Note: the PDK is modified. The flow below ran on ASAP7 with modified .lib files, in which the cells' delays, pin capacitances and power were randomly rescaled. The results are therefore not those of the original ASAP7. The other PDK files (.lef, .gds, wire RC) are unchanged.

$ cat src/rtl/enemy_movement_controller.sv
// enemy_movement_controller
// Random-walk controller for one enemy sprite. A random nibble is sampled at
// each decision point: rand[1:0] picks the facing, rand[3:2]==00 selects a
// pause, anything else a walk. Walks and pauses last MOVE_TICKS frame ticks;
// a walk that would leave the playfield stops early and re-decides. A hit
// freezes the enemy for STUN_TICKS frame ticks.
module enemy_movement_controller #(
    parameter int X_MIN      = 0,
    parameter int X_MAX      = 304,
    parameter int Y_MIN      = 0,
    parameter int Y_MAX      = 224,
    parameter int SPAWN_X    = 152,
    parameter int SPAWN_Y    = 112,
    parameter int MOVE_TICKS = 16,
    parameter int STUN_TICKS = 32
) (
    input  logic       clock_i,
    input  logic       reset_i,
    input  logic       enable_i,
    input  logic       frame_tick_i,
    input  logic [3:0] rand_i,
    input  logic       hit_i,
    output logic [8:0] x_pos_o,
    output logic [7:0] y_pos_o,
    output logic [1:0] direction_o,
    output logic       moving_o,
    output logic       stunned_o,
    output logic       decide_strobe_o
);

    // Elaboration-time guard against parameter values the datapath cannot hold
    generate
        if (MOVE_TICKS < 1 || MOVE_TICKS > 63) begin : g_bad_move_ticks
            $error("enemy_movement_controller: MOVE_TICKS must be 1..63");
        end
        if (STUN_TICKS < 1 || STUN_TICKS > 63) begin : g_bad_stun_ticks
            $error("enemy_movement_controller: STUN_TICKS must be 1..63");
        end
        if (X_MIN < 0 || X_MAX > 511 || X_MIN > X_MAX) begin : g_bad_x_range
            $error("enemy_movement_controller: x bounds must fit 9 bits with X_MIN <= X_MAX");
        end
        if (Y_MIN < 0 || Y_MAX > 255 || Y_MIN > Y_MAX) begin : g_bad_y_range
            $error("enemy_movement_controller: y bounds must fit 8 bits with Y_MIN <= Y_MAX");
        end
        if (SPAWN_X < X_MIN || SPAWN_X > X_MAX || SPAWN_Y < Y_MIN || SPAWN_Y > Y_MAX) begin : g_bad_spawn
            $error("enemy_movement_controller: spawn point must lie inside the playfield");
        end
    endgenerate

    localparam logic [8:0] X_MIN_C   = 9'(X_MIN);
    localparam logic [8:0] X_MAX_C   = 9'(X_MAX);
    localparam logic [7:0] Y_MIN_C   = 8'(Y_MIN);
    localparam logic [7:0] Y_MAX_C   = 8'(Y_MAX);
    localparam logic [8:0] SPAWN_X_C = 9'(SPAWN_X);
    localparam logic [7:0] SPAWN_Y_C = 8'(SPAWN_Y);
    localparam logic [5:0] MOVE_T_C  = 6'(MOVE_TICKS);
    localparam logic [5:0] STUN_T_C  = 6'(STUN_TICKS);

    typedef enum logic [2:0] {
        S_IDLE,
        S_DECIDE,
        S_MOVE,
        S_PAUSE,
        S_STUN
    } state_e;

    typedef enum logic [1:0] {
        DIR_UP    = 2'b00,
        DIR_DOWN  = 2'b01,
        DIR_LEFT  = 2'b10,
        DIR_RIGHT = 2'b11
    } dir_e;

    state_e     state_q, state_d;
    dir_e       dir_q, dir_d;
    logic [8:0] x_q, x_d;
    logic [7:0] y_q, y_d;
    logic [5:0] cnt_q, cnt_d;

    logic       disable_req;
    logic       hit_take;
    logic       step_blocked;
    logic [5:0] cnt_inc;
    logic       move_done;
    logic       stun_done;

    // Event decode shared by the state and datapath logic
    always_comb begin
        // Dropping enable outranks every other event in any active state
        disable_req = (state_q != S_IDLE) && !enable_i;
        hit_take    = hit_i && (state_q != S_IDLE);
        cnt_inc     = cnt_q + 6'd1;
        move_done   = (cnt_inc == MOVE_T_C);
        stun_done   = (cnt_inc == STUN_T_C);
        // Compare before stepping so the unsigned position can never wrap
        step_blocked = 1'b0;
        case (dir_q)
            DIR_UP:    step_blocked = (y_q <= Y_MIN_C);
            DIR_DOWN:  step_blocked = (y_q >= Y_MAX_C);
            DIR_LEFT:  step_blocked = (x_q <= X_MIN_C);
            DIR_RIGHT: step_blocked = (x_q >= X_MAX_C);
            default:   step_blocked = 1'b0;
        endcase
    end

    // State register
    always_ff @(posedge clock_i or posedge reset_i) begin
        if (reset_i) begin
            state_q <= S_IDLE;
        end else begin
            state_q <= state_d;
        end
    end

    // Next-state logic: enable drop > hit > boundary block > tick count
    always_comb begin
        state_d = state_q;
        if (disable_req) begin
            state_d = S_IDLE;
        end else if (hit_take) begin
            state_d = S_STUN;
        end else begin
            case (state_q)
                S_IDLE: begin
                    if (enable_i) begin
                        state_d = S_DECIDE;
                    end
                end
                S_DECIDE: begin
                    state_d = (rand_i[3:2] == 2'b00) ? S_PAUSE : S_MOVE;
                end
                S_MOVE: begin
                    if (frame_tick_i && (step_blocked || move_done)) begin
                        state_d = S_DECIDE;
                    end
                end
                S_PAUSE: begin
                    if (frame_tick_i && move_done) begin
                        state_d = S_DECIDE;
                    end
                end
                S_STUN: begin
                    if (frame_tick_i && stun_done) begin
                        state_d = S_DECIDE;
                    end
                end
                default: state_d = S_IDLE;
            endcase
        end
    end

    // Datapath next values: facing latch, tick counter and position step
    always_comb begin
        x_d   = x_q;
        y_d   = y_q;
        dir_d = dir_q;
        cnt_d = cnt_q;
        if (!disable_req) begin
            // Facing is latched in DECIDE even when a hit arrives the same cycle
            if (state_q == S_DECIDE) begin
                dir_d = dir_e'(rand_i[1:0]);
                cnt_d = '0;
            end
            if (hit_take) begin
                cnt_d = '0;
            end else if (frame_tick_i) begin
                case (state_q)
                    S_MOVE: begin
                        if (!step_blocked) begin
                            cnt_d = cnt_inc;
                            case (dir_q)
                                DIR_UP:    y_d = y_q - 8'd1;
                                DIR_DOWN:  y_d = y_q + 8'd1;
                                DIR_LEFT:  x_d = x_q - 9'd1;
                                DIR_RIGHT: x_d = x_q + 9'd1;
                                default:   x_d = x_q;
                            endcase
                        end
                    end
                    S_PAUSE, S_STUN: begin
                        cnt_d = cnt_inc;
                    end
                    default: cnt_d = cnt_q;
                endcase
            end
        end
    end

    // Datapath registers
    always_ff @(posedge clock_i or posedge reset_i) begin
        if (reset_i) begin
            x_q   <= SPAWN_X_C;
            y_q   <= SPAWN_Y_C;
            dir_q <= DIR_UP;
            cnt_q <= '0;
        end else begin
            x_q   <= x_d;
            y_q   <= y_d;
            dir_q <= dir_d;
            cnt_q <= cnt_d;
        end
    end

    // Outputs: registered position/facing and pure decodes of the state register
    always_comb begin
        x_pos_o         = x_q;
        y_pos_o         = y_q;
        direction_o     = dir_q;
        moving_o        = (state_q == S_MOVE);
        stunned_o       = (state_q == S_STUN);
        decide_strobe_o = (state_q == S_DECIDE);
    end

endmodule
$ cat config.mk
export PLATFORM = asap7
export DESIGN_NAME = enemy_movement_controller
export DESIGN_NICKNAME = d
export VERILOG_FILES = /design/src/rtl/enemy_movement_controller.sv
export SDC_FILE = /design/constraint.sdc
export NUM_CORES = 1
export LEC_CHECK = 0
export BC_NLDM_LIB_FILES = /design/modified/asap7sc7p5t_AO_RVT_FF_nldm_211120.lib /design/modified/asap7sc7p5t_INVBUF_RVT_FF_nldm_220122.lib /design/modified/asap7sc7p5t_OA_RVT_FF_nldm_211120.lib /design/modified/asap7sc7p5t_SIMPLE_RVT_FF_nldm_211120.lib /design/modified/asap7sc7p5t_SEQ_RVT_FF_nldm_220123.lib
export BUFFER_PORTS_ARGS = -buffer_cell BUFx4_ASAP7_75t_R
export CORE_UTILIZATION = 56
export CORNER = BC
export DETAILED_ROUTE_END_ITERATION = 7
export PLACE_DENSITY_LB_ADDON = 0.2
export SLEW_MARGIN = 15
export SYNTH_ARGS = -nofsm -noshare
export SYNTH_HDL_FRONTEND = slang
export SYNTH_SLANG_ARGS = --single-unit
$ cat constraint.sdc
# times in ps, capacitances in fF
create_clock -name clock_i -period 489 [get_ports clock_i]
set_input_delay 73.35 -clock clock_i [delete_from_list [all_inputs] [get_ports clock_i]]
set_output_delay 73.35 -clock clock_i [all_outputs]
set_load 1 [all_outputs]
$ cat asap7_excerpts/config.mk
# Some lines of asap7/config.mk
# The design's config.mk overrides what is set with ?=.
export DONT_USE_CELLS          = *x1p*_ASAP7* *xp*_ASAP7*
export DONT_USE_CELLS          += SDF* ICG*
export MIN_ROUTING_LAYER       ?= M2
export MIN_CLK_ROUTING_LAYER   ?= M4
export MAX_ROUTING_LAYER       ?= M7
$ cat asap7_excerpts/tech.lef
# Some lines of asap7/lef/asap7_tech_1x_201209.lef
LAYER M2
  TYPE ROUTING ;
  DIRECTION HORIZONTAL ;
  WIDTH 0.018 ;
  PITCH 0.045 0.036 ;
END M2
LAYER M3
  TYPE ROUTING ;
  DIRECTION VERTICAL ;
  PITCH 0.036 ;
  WIDTH 0.018 ;
END M3
LAYER M4
  TYPE ROUTING ;
  DIRECTION HORIZONTAL ;
  PITCH 0.048 ;
  WIDTH 0.024 ;
END M4
LAYER M5
  TYPE ROUTING ;
  DIRECTION VERTICAL ;
  PITCH 0.048 ;
  WIDTH 0.024 ;
END M5
LAYER M6
  TYPE ROUTING ;
  DIRECTION HORIZONTAL ;
  PITCH 0.064 ;
  WIDTH 0.032 ;
END M6
LAYER M7
  TYPE ROUTING ;
  DIRECTION VERTICAL ;
  PITCH 0.064 ;
  WIDTH 0.032 ;
  TYPE ROUTING ;
  DIRECTION VERTICAL ;
END M7
# Some lines of asap7/lef/asap7sc7p5t_28_R_1x_220121a.lef
SITE asap7sc7p5t
  CLASS CORE ;
  SIZE 0.054 BY 0.270 ;
END asap7sc7p5t
$ cat asap7_excerpts/setRC.tcl
# Some lines of asap7/setRC.tcl
# kohm/um and fF/um, for estimates until the routed wires are extracted.
set_layer_rc -layer M2 -resistance 4.62311E-02 -capacitance 1.84542E-01
set_layer_rc -layer M3 -resistance 3.63251E-02 -capacitance 1.53955E-01
set_layer_rc -layer M4 -resistance 2.03083E-02 -capacitance 1.89434E-01
set_layer_rc -layer M5 -resistance 1.93005E-02 -capacitance 1.71593E-01
set_layer_rc -layer M6 -resistance 1.18619E-02 -capacitance 1.76146E-01
set_layer_rc -layer M7 -resistance 1.25311E-02 -capacitance 1.47030E-01
set_wire_rc -signal -resistance 3.23151E-02 -capacitance 1.73323E-01
set_wire_rc -clock -resistance 5.13971E-02 -capacitance 1.44549E-01
$ cat asap7_excerpts/modified/cells.lib
/* modified .lib (not the original values) */
/* Excerpt of the modified library that the flow read. Cells: for some kinds of gate, the type with
   the most total area after synthesis (run 1). It also covers part of the worst setup path after
   layout (run 1). Delay tables are given for some arcs of that path, cut to the rows and columns
   near its slews and loads. Where several tables fit an arc's edges, the slowest sets its delay;
   tables that set no delay on this path are left out. The other tables are samples, cut to their
   first index points. All files have the units and conditions of the first. Other cells, attributes
   and tables are omitted. */
/* /design/modified/asap7sc7p5t_AO_RVT_FF_nldm_211120.lib (modified) */
library (asap7sc7p5t_AO_RVT_FF_nldm_211120) {
  delay_model : table_lookup;
  capacitive_load_unit (1,ff);
  leakage_power_unit : "1pW";
  time_unit : "1ps";
  voltage_unit : "1V";
  nom_voltage : 0.77;
  lu_table_template (delay_template_7x7_x1) {
    variable_1 : input_net_transition;
    variable_2 : total_output_net_capacitance;
  }
  cell (AO21x1_ASAP7_75t_R) {
    area : 0.08748;
    leakage_power () {
      value : 53.3098;
    }
    pin (Y) {
      direction : output;
      function : "(A1 * A2) + (B)";
      max_capacitance : 46.08;
      timing () {
        related_pin : "A1";
        timing_sense : positive_unate;
        timing_type : combinational;
        cell_rise (delay_template_7x7_x1) {
          index_1 ("5, 10");
          index_2 ("0.72, 1.44, 2.88");
          values ( \
            "11.5672, 13.7011, 17.5232", \
            "12.3908, 14.5282, 18.3452" \
          );
        }
      }
    }
    pin (A1) {
      direction : input;
      capacitance : 0.570407;
    }
    pin (A2) {
      direction : input;
      capacitance : 0.583439;
    }
    pin (B) {
      direction : input;
      capacitance : 0.583706;
    }
  }
}
/* /design/modified/asap7sc7p5t_INVBUF_RVT_FF_nldm_220122.lib (modified) */
library (asap7sc7p5t_INVBUF_RVT_FF_nldm_211120) {
  lu_table_template (delay_template_7x7_x1) {
    variable_1 : input_net_transition;
    variable_2 : total_output_net_capacitance;
  }
  power_lut_template (power_template_7x7_x1) {
    variable_1 : input_transition_time;
    variable_2 : total_output_net_capacitance;
  }
  cell (BUFx6f_ASAP7_75t_R) {
    area : 0.1458;
    leakage_power () {
      value : 221.791;
    }
    pin (Y) {
      direction : output;
      function : "A";
      max_capacitance : 184.32;
      timing () {
        related_pin : "A";
        timing_sense : positive_unate;
        timing_type : combinational;
        cell_rise (delay_template_7x7_x1) {
          index_1 ("5, 10, 20");
          index_2 ("2.88, 5.76");
          values ( \
            "12.074, 13.9086", \
            "13.7756, 15.6009", \
            "16.5136, 18.3601" \
          );
        }
      }
    }
    pin (A) {
      direction : input;
      capacitance : 1.47981;
    }
  }
  cell (INVx1_ASAP7_75t_R) {
    area : 0.04374;
    leakage_power () {
      value : 26.7453;
    }
    pin (Y) {
      direction : output;
      function : "!A";
      max_capacitance : 46.08;
      timing () {
        related_pin : "A";
        timing_sense : negative_unate;
        timing_type : combinational;
        cell_rise (delay_template_7x7_x1) {
          index_1 ("20, 40, 80");
          index_2 ("0.72, 1.44, 2.88, 5.76");
          values ( \
            "10.2499, 13.6344, 18.9677, 27.9399", \
            "13.6675, 18.1557, 25.3, 36.1181", \
            "18.3701, 24.5324, 34.056, 48.6199" \
          );
        }
      }
      internal_power () {
        related_pin : "A";
        rise_power (power_template_7x7_x1) {
          index_1 ("5, 10, 20");
          index_2 ("0.72, 1.44");
          values ( \
            "0.120208, 0.123803", \
            "0.115739, 0.117903", \
            "0.1173, 0.118146" \
          );
        }
      }
    }
    pin (A) {
      direction : input;
      capacitance : 0.526461;
    }
  }
}
/* /design/modified/asap7sc7p5t_OA_RVT_FF_nldm_211120.lib (modified) */
library (asap7sc7p5t_OA_RVT_FF_nldm_211120) {
  lu_table_template (delay_template_7x7_x1) {
    variable_1 : input_net_transition;
    variable_2 : total_output_net_capacitance;
  }
  cell (OA21x2_ASAP7_75t_R) {
    area : 0.10206;
    leakage_power () {
      value : 67.484;
    }
    pin (Y) {
      direction : output;
      function : "(A1 * B) + (A2 * B)";
      max_capacitance : 92.16;
      timing () {
        related_pin : "A2";
        timing_sense : positive_unate;
        timing_type : combinational;
        cell_rise (delay_template_7x7_x1) {
          index_1 ("10, 20");
          index_2 ("1.44, 2.88, 5.76");
          values ( \
            "18.2519, 21.0448, 25.8475", \
            "21.2507, 24.0363, 28.8412" \
          );
        }
      }
    }
    pin (A1) {
      direction : input;
      capacitance : 0.618357;
    }
    pin (A2) {
      direction : input;
      capacitance : 0.64849;
    }
    pin (B) {
      direction : input;
      capacitance : 0.636321;
    }
  }
}
/* /design/modified/asap7sc7p5t_SIMPLE_RVT_FF_nldm_211120.lib (modified) */
library (asap7sc7p5t_SIMPLE_RVT_FF_nldm_250407) {
  lu_table_template (delay_template_7x7) {
    variable_1 : input_net_transition;
    variable_2 : total_output_net_capacitance;
  }
  power_lut_template (power_template_7x7) {
    variable_1 : input_transition_time;
    variable_2 : total_output_net_capacitance;
  }
  cell (AND3x1_ASAP7_75t_R) {
    area : 0.08748;
    pin (Y) {
      direction : output;
      function : "(A * B * C)";
      max_capacitance : 46.08;
      timing () {
        related_pin : "C";
        timing_sense : positive_unate;
        timing_type : combinational;
        cell_rise (delay_template_7x7) {
          index_1 ("20, 40");
          index_2 ("0.72, 1.44, 2.88");
          values ( \
            "26.0336, 29.6079, 35.7271", \
            "28.3997, 32.0739, 38.2971" \
          );
        }
      }
    }
    pin (A) {
      direction : input;
      capacitance : 0.561857;
    }
    pin (B) {
      direction : input;
      capacitance : 0.526704;
    }
    pin (C) {
      direction : input;
      capacitance : 0.555059;
    }
  }
  cell (AND4x1_ASAP7_75t_R) {
    area : 0.10206;
    cell_leakage_power : 62.6745;
    leakage_power () {
      value : 62.6745;
    }
    pin (Y) {
      direction : output;
      function : "(A * B * C * D)";
      max_capacitance : 46.08;
    }
    pin (A) {
      direction : input;
      capacitance : 0.565527;
    }
    pin (B) {
      direction : input;
      capacitance : 0.527919;
    }
    pin (C) {
      direction : input;
      capacitance : 0.526415;
    }
    pin (D) {
      direction : input;
      capacitance : 0.541848;
    }
  }
  cell (FAx1_ASAP7_75t_R) {
    area : 0.20412;
    cell_leakage_power : 85.8037;
    leakage_power () {
      value : 85.8037;
    }
    pin (CON) {
      direction : output;
      function : "(!A * !B) + (!A * !CI) + (!B * !CI)";
      max_capacitance : 46.08;
      timing () {
        related_pin : "CI";
        timing_sense : negative_unate;
        timing_type : combinational;
        when : "(A * !B)";
        cell_fall (delay_template_7x7) {
          index_1 ("20, 40");
          index_2 ("0.72, 1.44");
          values ( \
            "27.4679, 33.1256", \
            "34.4697, 41.9277" \
          );
        }
      }
    }
    pin (SN) {
      direction : output;
      function : "(A * B * !CI) + (A * !B * CI) + (!A * B * CI) + (!A * !B * !CI)";
      max_capacitance : 46.08;
    }
    pin (A) {
      direction : input;
      capacitance : 2.14544;
    }
    pin (B) {
      direction : input;
      capacitance : 2.35408;
    }
    pin (CI) {
      direction : input;
      capacitance : 1.73385;
    }
  }
  cell (NAND2x1_ASAP7_75t_R) {
    area : 0.08748;
    cell_leakage_power : 76.6739;
    leakage_power () {
      value : 76.6739;
    }
    pin (Y) {
      direction : output;
      function : "(!A) + (!B)";
      max_capacitance : 46.08;
      timing () {
        related_pin : "A";
        timing_sense : negative_unate;
        timing_type : combinational;
        cell_fall (delay_template_7x7) {
          index_1 ("40, 80, 160");
          index_2 ("2.88, 5.76");
          values ( \
            "22.759, 32.939", \
            "27.4678, 40.021", \
            "31.8911, 48.6896" \
          );
        }
      }
    }
    pin (A) {
      direction : input;
      capacitance : 1.14372;
    }
    pin (B) {
      direction : input;
      capacitance : 1.14538;
    }
  }
  cell (NOR2x1_ASAP7_75t_R) {
    area : 0.08748;
    cell_leakage_power : 29.3587;
    leakage_power () {
      value : 29.3587;
    }
    pin (Y) {
      direction : output;
      function : "(!A * !B)";
      max_capacitance : 46.08;
      timing () {
        related_pin : "A";
        timing_sense : negative_unate;
        timing_type : combinational;
        cell_rise (delay_template_7x7) {
          index_1 ("5, 10, 20");
          index_2 ("0.72, 1.44, 2.88");
          values ( \
            "7.07036, 9.03887, 12.889", \
            "8.34035, 10.3717, 14.2411", \
            "9.97651, 12.3984, 16.6979" \
          );
        }
      }
    }
    pin (A) {
      direction : input;
      capacitance : 0.860658;
    }
    pin (B) {
      direction : input;
      capacitance : 0.87231;
    }
  }
  cell (OR4x1_ASAP7_75t_R) {
    area : 0.10206;
    cell_leakage_power : 32.7792;
    leakage_power () {
      value : 32.7792;
    }
    pin (Y) {
      direction : output;
      function : "(A) + (B) + (C) + (D)";
      max_capacitance : 46.08;
      timing () {
        related_pin : "A";
        timing_sense : positive_unate;
        timing_type : combinational;
        cell_rise (delay_template_7x7) {
          index_1 ("5, 10, 20");
          index_2 ("0.72, 1.44, 2.88");
          values ( \
            "11.5795, 13.9703, 18.4542", \
            "13.234, 15.6277, 20.1247", \
            "15.5146, 17.9561, 22.4914" \
          );
        }
      }
    }
    pin (A) {
      direction : input;
      capacitance : 0.696346;
    }
    pin (B) {
      direction : input;
      capacitance : 0.650464;
    }
    pin (C) {
      direction : input;
      capacitance : 0.649074;
    }
    pin (D) {
      direction : input;
      capacitance : 0.66827;
    }
  }
  cell (TIEHIx1_ASAP7_75t_R) {
    area : 0.04374;
    cell_leakage_power : 0.847549;
    leakage_power () {
      value : 0.847549;
    }
    pin (H) {
      direction : output;
      function : "1";
    }
  }
  cell (XNOR2x2_ASAP7_75t_R) {
    area : 0.16038;
    cell_leakage_power : 103.425;
    leakage_power () {
      value : 103.425;
    }
    pin (Y) {
      direction : output;
      function : "(A * B) + (!A * !B)";
      max_capacitance : 92.16;
      timing () {
        related_pin : "B";
        timing_sense : non_unate;
        timing_type : combinational;
        cell_rise (delay_template_7x7) {
          index_1 ("5, 10, 20");
          index_2 ("1.44, 2.88");
          values ( \
            "33.0571, 36.7622", \
            "35.4492, 39.143", \
            "39.7431, 43.4346" \
          );
        }
      }
      internal_power () {
        related_pin : "B";
        rise_power (power_template_7x7) {
          index_1 ("5, 10, 20");
          index_2 ("1.44, 2.88");
          values ( \
            "1.28126, 1.30148", \
            "1.26902, 1.28803", \
            "1.2616, 1.28099" \
          );
        }
      }
    }
    pin (A) {
      direction : input;
      capacitance : 1.01731;
    }
    pin (B) {
      direction : input;
      capacitance : 0.95348;
    }
  }
}
/* /design/modified/asap7sc7p5t_SEQ_RVT_FF_nldm_220123.lib (modified) */
library (asap7sc7p5t_SEQ_RVT_FF_nldm_220123) {
  lu_table_template (delay_template_7x7) {
    variable_1 : input_net_transition;
    variable_2 : total_output_net_capacitance;
  }
  power_lut_template (passive_power_template_7x1) {
    variable_1 : input_transition_time;
  }
  cell (DFFASRHQNx1_ASAP7_75t_R) {
    area : 0.37908;
    leakage_power () {
      value : 183.044;
    }
    pin (QN) {
      direction : output;
      function : "IQN";
      max_capacitance : 46.08;
      timing () {
        related_pin : "CLK";
        timing_sense : non_unate;
        timing_type : rising_edge;
        cell_fall (delay_template_7x7) {
          index_1 ("20, 40");
          index_2 ("1.44, 2.88, 5.76, 11.52");
          values ( \
            "63.1312, 72.0497, 85.6293, 107.53", \
            "68.9782, 77.8837, 91.4743, 113.389" \
          );
        }
      }
    }
    pin (CLK) {
      direction : input;
      capacitance : 0.382396;
      internal_power () {
        when : "(!D * !RESETN * !SETN * !QN)";
        rise_power (passive_power_template_7x1) {
          index_1 ("5, 10");
          values ( \
            "0.304395, 0.299991" \
          );
        }
      }
    }
    pin (D) {
      direction : input;
      capacitance : 0.473806;
    }
    pin (RESETN) {
      direction : input;
      capacitance : 0.610211;
    }
    pin (SETN) {
      direction : input;
      capacitance : 0.88499;
    }
    ff (IQN,IQNN) {
      clear : "!SETN";
      clocked_on : "CLK";
      next_state : "!D";
      preset : "!RESETN";
    }
  }
}
Results with the modified .lib:
# --- The excerpt's cells in the synthesized netlist (run 1) ---
synth_cells_by_type:
  columns: ["cell", "n", "area_um2"]
  rows:
  - ["DFFASRHQNx1", 28, 10.614]
  - ["XNOR2x2", 13, 2.085]
  - ["INVx1", 43, 1.881]
  - ["AND4x1", 17, 1.735]
  - ["OR4x1", 14, 1.429]
  - ["AO21x1", 16, 1.400]
  - ["NAND2x1", 15, 1.312]
  - ["OA21x2", 12, 1.225]
  - ["NOR2x1", 7, 0.612]
  - ["AND3x1", 5, 0.437]
  - ["FAx1", 2, 0.408]
  - ["BUFx6f", 2, 0.292]
  - ["TIEHIx1", 1, 0.044]
  - ["types not in the excerpt (18)", 60, 6.721]
  - ["total", 235, 30.195]

# --- Cell delays on the worst setup path of the routed design (run 1) ---
# Loads are pin plus wire capacitance. Wire resistance can move a delay away from a plain table lookup.
layout_path_start:
  path_type: "flip-flop to flip-flop"
  launch_clk_at_ps: 39.1
layout_path_arcs:
  columns: ["cell", "arc", "edge_in_out", "wire_delay_in_ps", "input_slew_ps", "output_load_fF", "arc_delay_ps", "out_arrival_ps"]
  rows:
  - ["DFFASRHQNx1", "CLK -> QN", "rise -> fall", 0.0, 31.3, 4.60, 83.1, 122.2]
  - ["INVx1", "A -> Y", "fall -> rise", 0.5, 52.4, 4.71, 35.4, 158.1]
  - ["NAND2x1", "A -> Y", "rise -> fall", 0.6, 48.4, 4.46, 29.2, 188.0]
  - ["INVx1", "A -> Y", "fall -> rise", 0.7, 51.7, 1.77, 21.8, 210.4]
  - ["FAx1", "CI -> CON", "rise -> fall", 0.0, 26.9, 1.19, 34.0, 244.4]
  - ["INVx1", "A -> Y", "fall -> rise", 0.0, 64.6, 2.35, 27.4, 271.9]
  - ["AND4x1", "B -> Y", "rise -> rise", 0.1, 34.2, 1.43, 38.7, 310.7]
  - ["AND3x1", "C -> Y", "rise -> rise", 0.1, 21.2, 0.71, 26.1, 337.0]
  - ["OA21x2", "A2 -> Y", "rise -> rise", 0.1, 13.8, 1.04, 18.6, 355.6]
  - ["XNOR2x2", "B -> Y", "rise -> rise", 0.1, 8.8, 0.52, 32.5, 388.2]
layout_capture:
  arrival_time_ps: 388.2
  required_ps: 511.8
  setup_slack_ps: 123.6

Results with the modified .lib:
==> results.toml, run 1 <==
[yosys]
async_reset_ff_frac = 1.00
synth_area_sq_um = 30.2
yosysUniqueCellTypes = 31
ys_top_cells_by_area = "DFFASRHQNx1 35%, XNOR2x2 6.9%, INVx1 6.2%, AND4x1 5.7%, OR4x1 4.7%"
synth_seq_area_share = 0.352
syn_area_per_cell_sq_um = 0.128
synth_top_area_share = 0.352
synth_commonest_cells = "43 x INVx1, 28 x DFFASRHQNx1, 17 x AND4x1"
yosys_warnings = 1
synth_top_area_cell = "DFFASRHQNx1"
syn_inst = 235
yosysMostFrequentCell = "INVx1"
synthFlopType = "DFFASRHQNx1"
ys_seq_elements = 28

[min_path]
hold_end = "direction_o[1]"
whs_path_depth = 2
hold_path_class = "in2reg"
worstHoldStart = "rand_i[1]"

[clock_network]
clock-root-buffer = "BUFx2"
cts_tree = "built"
insertion_delay_ps = 40
htreeDepth = 1
cts_resized = 0
clk_path_buf_depth = 2
path_clk_slew_ps = 31
cts.sinks = 28
cts_made_buffers = 3
hold_buffers = 0
postCtsSetupBuffers = 0

[timing]
rsz0062_at_grt = "no"
fin_crit_sh = 0.747
slew_headroom = 0.461
worst_slew_pin_slew_ps = 172
fin_hold_ws_ps = 46.9
finalHoldViolCount = 0
min_period_ps = 365
finalSetupTns_ps = 0
maxSlewViolCount = 0
finalSetupViolCount = 0
max_freq_mhz = 2740
skew_ps = 3.88

[setup_path]
ff2ff_path_depth = 9
regToRegStartpoint = "direction_o[0]"
rrSetupSlack_ps = 124
critical_path.max_fanout = 6
rr_endpoint = "y_pos_o[6]"
critPathKind = "reg2reg"
critical_path_arrival_ps = 388
startpoint_type = "flop"
crit_required_ps = 512
end_kind = "flop"

[power_and_ir_drop]
power_density_mw_per_mm2 = 13700
clkPwrFrac = 0.066
sequentialPowerShare = 0.334
internal-power_mw = 0.274
switchingPower_mw = 0.215
irDropWorstVdd_uv = 3180
pwr-share-comb = 0.601
p_leak_nw = 15.7
switching_share = 0.439

[die]
start_util = 0.590
fp-row-count = 26
die_w_um = 9.34
die_h_um = 9.34
dieArea_sq_um = 87.3
io_pins = 31
core_area_sq_um = 51.2

[layout]
drive_above_1_share = 0.282
nNetsFinal = 303
post-route-util = 0.698
syn_to_final_growth_pct = 18.3
diodes = 0

[placement]
post-dp-hpwl_um = 416
gp_congestion = 0.567
buffer_ports.inserted = 30

[drt]
wl_per_cell_um = 1.57
drt_pre_antenna_iters = 4
ant_nets = 0
drt_iter0_drc = 71
via_count = 2287
drc = 0
viasPerCell = 6.67
wl_um = 537

[outcome]
status = "finished clean"

[grt]
grt_pass1_wl_um = 893
grt_pass1_vias = 2042
grt_max_degree = 29
grt.total_usage = 0.0772
grt_overflow_total = 0

[flow_run]
drv_cap = 0
stage by stage:
| stage | std cells | power [mW] | area [sq um] | worst slack [ps] |
|---|---|---|---|---|
| 2_1_floorplan | 262 | 0.400 | 31.4 | 150 |
| 3_3_place_gp | 339 | 0.455 | 35.4 | 139 |
| 3_5_place_dp | 339 | 0.458 | 35.4 | 132 |
| 4_1_cts | 343 | 0.489 | 35.7 | 125 |
| 5_1_grt | 343 | 0.510 | 35.7 | 109 |
| 6_report | 343 | 0.489 | 35.7 | 124 |
power by group through the flow:
stage / clock, mW / sequential [mW] / combinational, mW
finish: 0.0320 / 0.163 / 0.294
global route: 0.0352 / 0.167 / 0.308
CTS: 0.0329 / 0.162 / 0.294
detailed placement: 0 / 0.165 / 0.293
global placement: 0 / 0.165 / 0.291
floorplan: 0 / 0.152 / 0.248
how the worst max path moves through the flow:
stage                   startpoint         end  slack (ps)  cells past startpoint
floorplan           direction_o[0]  y_pos_o[6]         150                      9
global placement    direction_o[0]  y_pos_o[6]         139                      9
detailed placement  direction_o[0]  y_pos_o[6]         132                      9
CTS                 direction_o[0]  y_pos_o[6]         125                      9
global route        direction_o[0]  y_pos_o[6]         109                      9
finish              direction_o[0]  y_pos_o[6]         124                      9
flip-flops by register name, indices dropped and copies added (netlist names):
| register | flops |
|---|---|
| cnt_q | 6 |
| x_pos_o | 9 |
| direction_o | 2 |
| y_pos_o | 8 |
| state_q | 3 |
cells in the final DEF, fill, tap and decap left out, drive strengths merged:
cell type	count
AND2	12
AND3	5
AND4	17
AND5	3
AO21	16
AO221	3
AO32	3
AO33	1
AOI21	6
AOI22	1
BUF	34
DFFASRHQN	28
FA	2
INV	44
NAND2	15
NAND3	1
NOR2	7
NOR3	1
OA21	12
OA211	3
OA31	1
OAI21	1
OR2	5
OR3	10
OR4	14
TIEHI	28
XNOR2	18
logic make-up after synthesis:
kind of cell	after synthesis	synth area share
AO/OA/AOI/OAI	47	0.169
XOR/XNOR	18	0.0980
adder cells (fa/ha/maj)	2	0.0135
buffers and inverters	49	0.0835
flip-flops	28	0.352
other	1	0.00145
AND/OR/NAND/NOR	90	0.283
area by class of cell:
class                           count  area [sq um]
Clock buffer                        4         0.306
Multi-Input combinational cell    157          17.0
Fill cell                         294          15.4
Tap cell                           52          1.52
Timing Repair Buffer               30          3.06
Sequential cell                    28          10.6
Inverter                           44          2.00
Tie cell                           28          1.22
critical path, cell delays in order (launching register included):
cell	delay, ps
DFFASRHQNx1	83
INVx1	35
NAND2x1	29
INVx1	22
FAx1	34
INVx1	27
AND4x1	39
AND3x1	26
OA21x2	19
XNOR2x2	32
routing by layer:
metal  track usage  wire (um)  vias to the layer above
M7               0          0                        -
M6               0          0                        0
M5          0.0269         19                        0
M4          0.0211         50                       22
M3           0.147        260                      143
M2           0.183        206                     1240
M1               -          -                      882
(Power assumes the default switching activity.)
==> inputs of run 2 (changes only) <==
==> constraint.sdc (replaced) <==
# times in ps, capacitances in fF
create_clock -name clock_i -period 344 [get_ports clock_i]
set_input_delay 51.6 -clock clock_i [delete_from_list [all_inputs] [get_ports clock_i]]
set_output_delay 51.6 -clock clock_i [all_outputs]
set_load 1 [all_outputs]
Results with the modified .lib:
==> run 2 against run 1 <==
  * Via count is 5.1% higher
  * Clock skew up 1.2 ps
  * Sequential cell count stayed put
  * Setup slack lost 97 ps
  * Global-route usage up 0.31 points
  * Worst hold slack worse by 23 ps
  * Sequential power increased by 25%
==> results.toml, run 2 (synthesis results as in run 1) <==
[drt]
m4_wirelength_um = 59
ant_nets = 0
wl_m3_um = 277
drt-m2-wl_um = 206
via_count = 2403
viasPerCell = 6.73
wl_um = 560
drt_pre_antenna_iters = 4
wl_per_cell_um = 1.57
drt_iter0_drc = 83
drc = 0

[setup_path]
critical_path.max_fanout = 6
regToRegStartpoint = "direction_o[0]"
crit_required_ps = 367
critical_path_arrival_ps = 340
end_kind = "flop"
critPathKind = "reg2reg"
startpoint_type = "flop"
crit_start = "direction_o[0]"

[die]
core_area_sq_um = 51.2
die_h_um = 9.34
dieArea_sq_um = 87.3
die_w_um = 9.34
io_pins = 31
start_util = 0.590
fp-row-count = 26

[clock_network]
cts_tree = "built"
cts_resized = 0
clk_path_buf_depth = 2
insertion_delay_ps = 41
cts_made_buffers = 3
cts.sinks = 28
clock-root-buffer = "BUFx2"
path_clk_slew_ps = 33
htreeDepth = 1
hold_buffers = 0
postCtsSetupBuffers = 0

[layout]
final_common_cell = "INVx1"
largest_reg_flops = 9
syn_to_final_growth_pct = 22.4
nNetsFinal = 317
final_cell_mix = "43 x INVx1, 30 x BUFx4, 28 x DFFASRHQNx1, 28 x TIEHIx1, 17 x AND4x1"
drive_above_1_share = 0.315
diodes = 0

[grt]
grt.total_usage = 0.0803
grt_max_degree = 29
grt_pass1_wl_um = 941
grt_pass1_vias = 2166
grt_overflow_total = 0

[flow_run]
drv_cap = 0

[timing]
rsz0062_at_grt = "no"
finalSetupTns_ps = 0
min_period_ps = 317
maxSlewViolCount = 0
worst_slew_pin_slew_ps = 180
finalSetupViolCount = 0
fin_crit_sh = 0.922
finalHoldViolCount = 0
skew_ps = 5.13
slew_headroom = 0.437
fin_hold_ws_ps = 23.6
max_freq_mhz = 3150

[min_path]
hold_path_class = "in2reg"
worstHoldStart = "enable_i"

[power_and_ir_drop]
irDropWorstVdd_uv = 4540
p_leak_nw = 16.7
power_density_mw_per_mm2 = 19900

[placement]
buffer_ports.inserted = 30
post-dp-hpwl_um = 435
gp_congestion = 0.565

[outcome]
status = "finished clean"
## run 2: final timing paths
kind,slack [ps],cells past startpoint,end
max,27,8,x_pos_o[4]
min,24,2,state_q[2]
max reg2reg,27,8,x_pos_o[4]
min reg2reg,70,2,x_pos_o[8]
max in group asynchronous,216,2,y_pos_o[5]
min in group asynchronous,43,2,cnt_q[1]
## run 2: final cells by class
class                           instances  area [sq um]
Tap cell                               52          1.52
Clock buffer                            4         0.306
Inverter                               44          2.00
Sequential cell                        28          10.6
Multi-Input combinational cell        157          17.0
Fill cell                             296          14.2
Timing Repair Buffer                   44          4.29
Tie cell                               28          1.22
## run 2: stage by stage
step,std cells,setup slack [ps],instance area [sq um],util,total power [mW]
final,357,26.9,37.0,0.722,0.734
after global routing,357,17.1,37.0,0.722,0.763
after CTS,357,27.0,37.0,0.722,0.733
after detailed placement,353,33.7,36.7,0.716,0.688
after global placement,353,37.8,36.7,0.716,0.685
after floorplan,262,4.84,31.4,-,0.568
## run 2: critical path, stage by stage (launching register included)
cell and delay (ps):
DFFASRHQNx1 71, OR2x2 30, INVx6 11, FAx1 38, OA21x2 35, OAI21x1 22
XNOR2x2 48, NOR2x1 9, XNOR2x2 36
## run 2: metal layers
| layer | track usage | share of wire | up-vias |
|---|---|---|---|
| M5 | 0.0215 | 0.030 | 0 |
| M4 | 0.0192 | 0.11 | 18 |
| M2 | 0.188 | 0.37 | 1313 |
| M6 | 0 | 0 | 0 |
| M3 | 0.161 | 0.49 | 163 |
| M7 | 0 | 0 | - |
| M1 | - | - | 909 |
## run 2: report_power, final
| group | leakage [nW] | internal (mW) | switching [mW] |
|---|---|---|---|
| sequential | 3.10 | 0.152 | 0.0508 |
| combinational | 13.4 | 0.250 | 0.234 |
| clock | 0.166 | 0.0148 | 0.0316 |
| total | 16.7 | 0.417 | 0.317 |
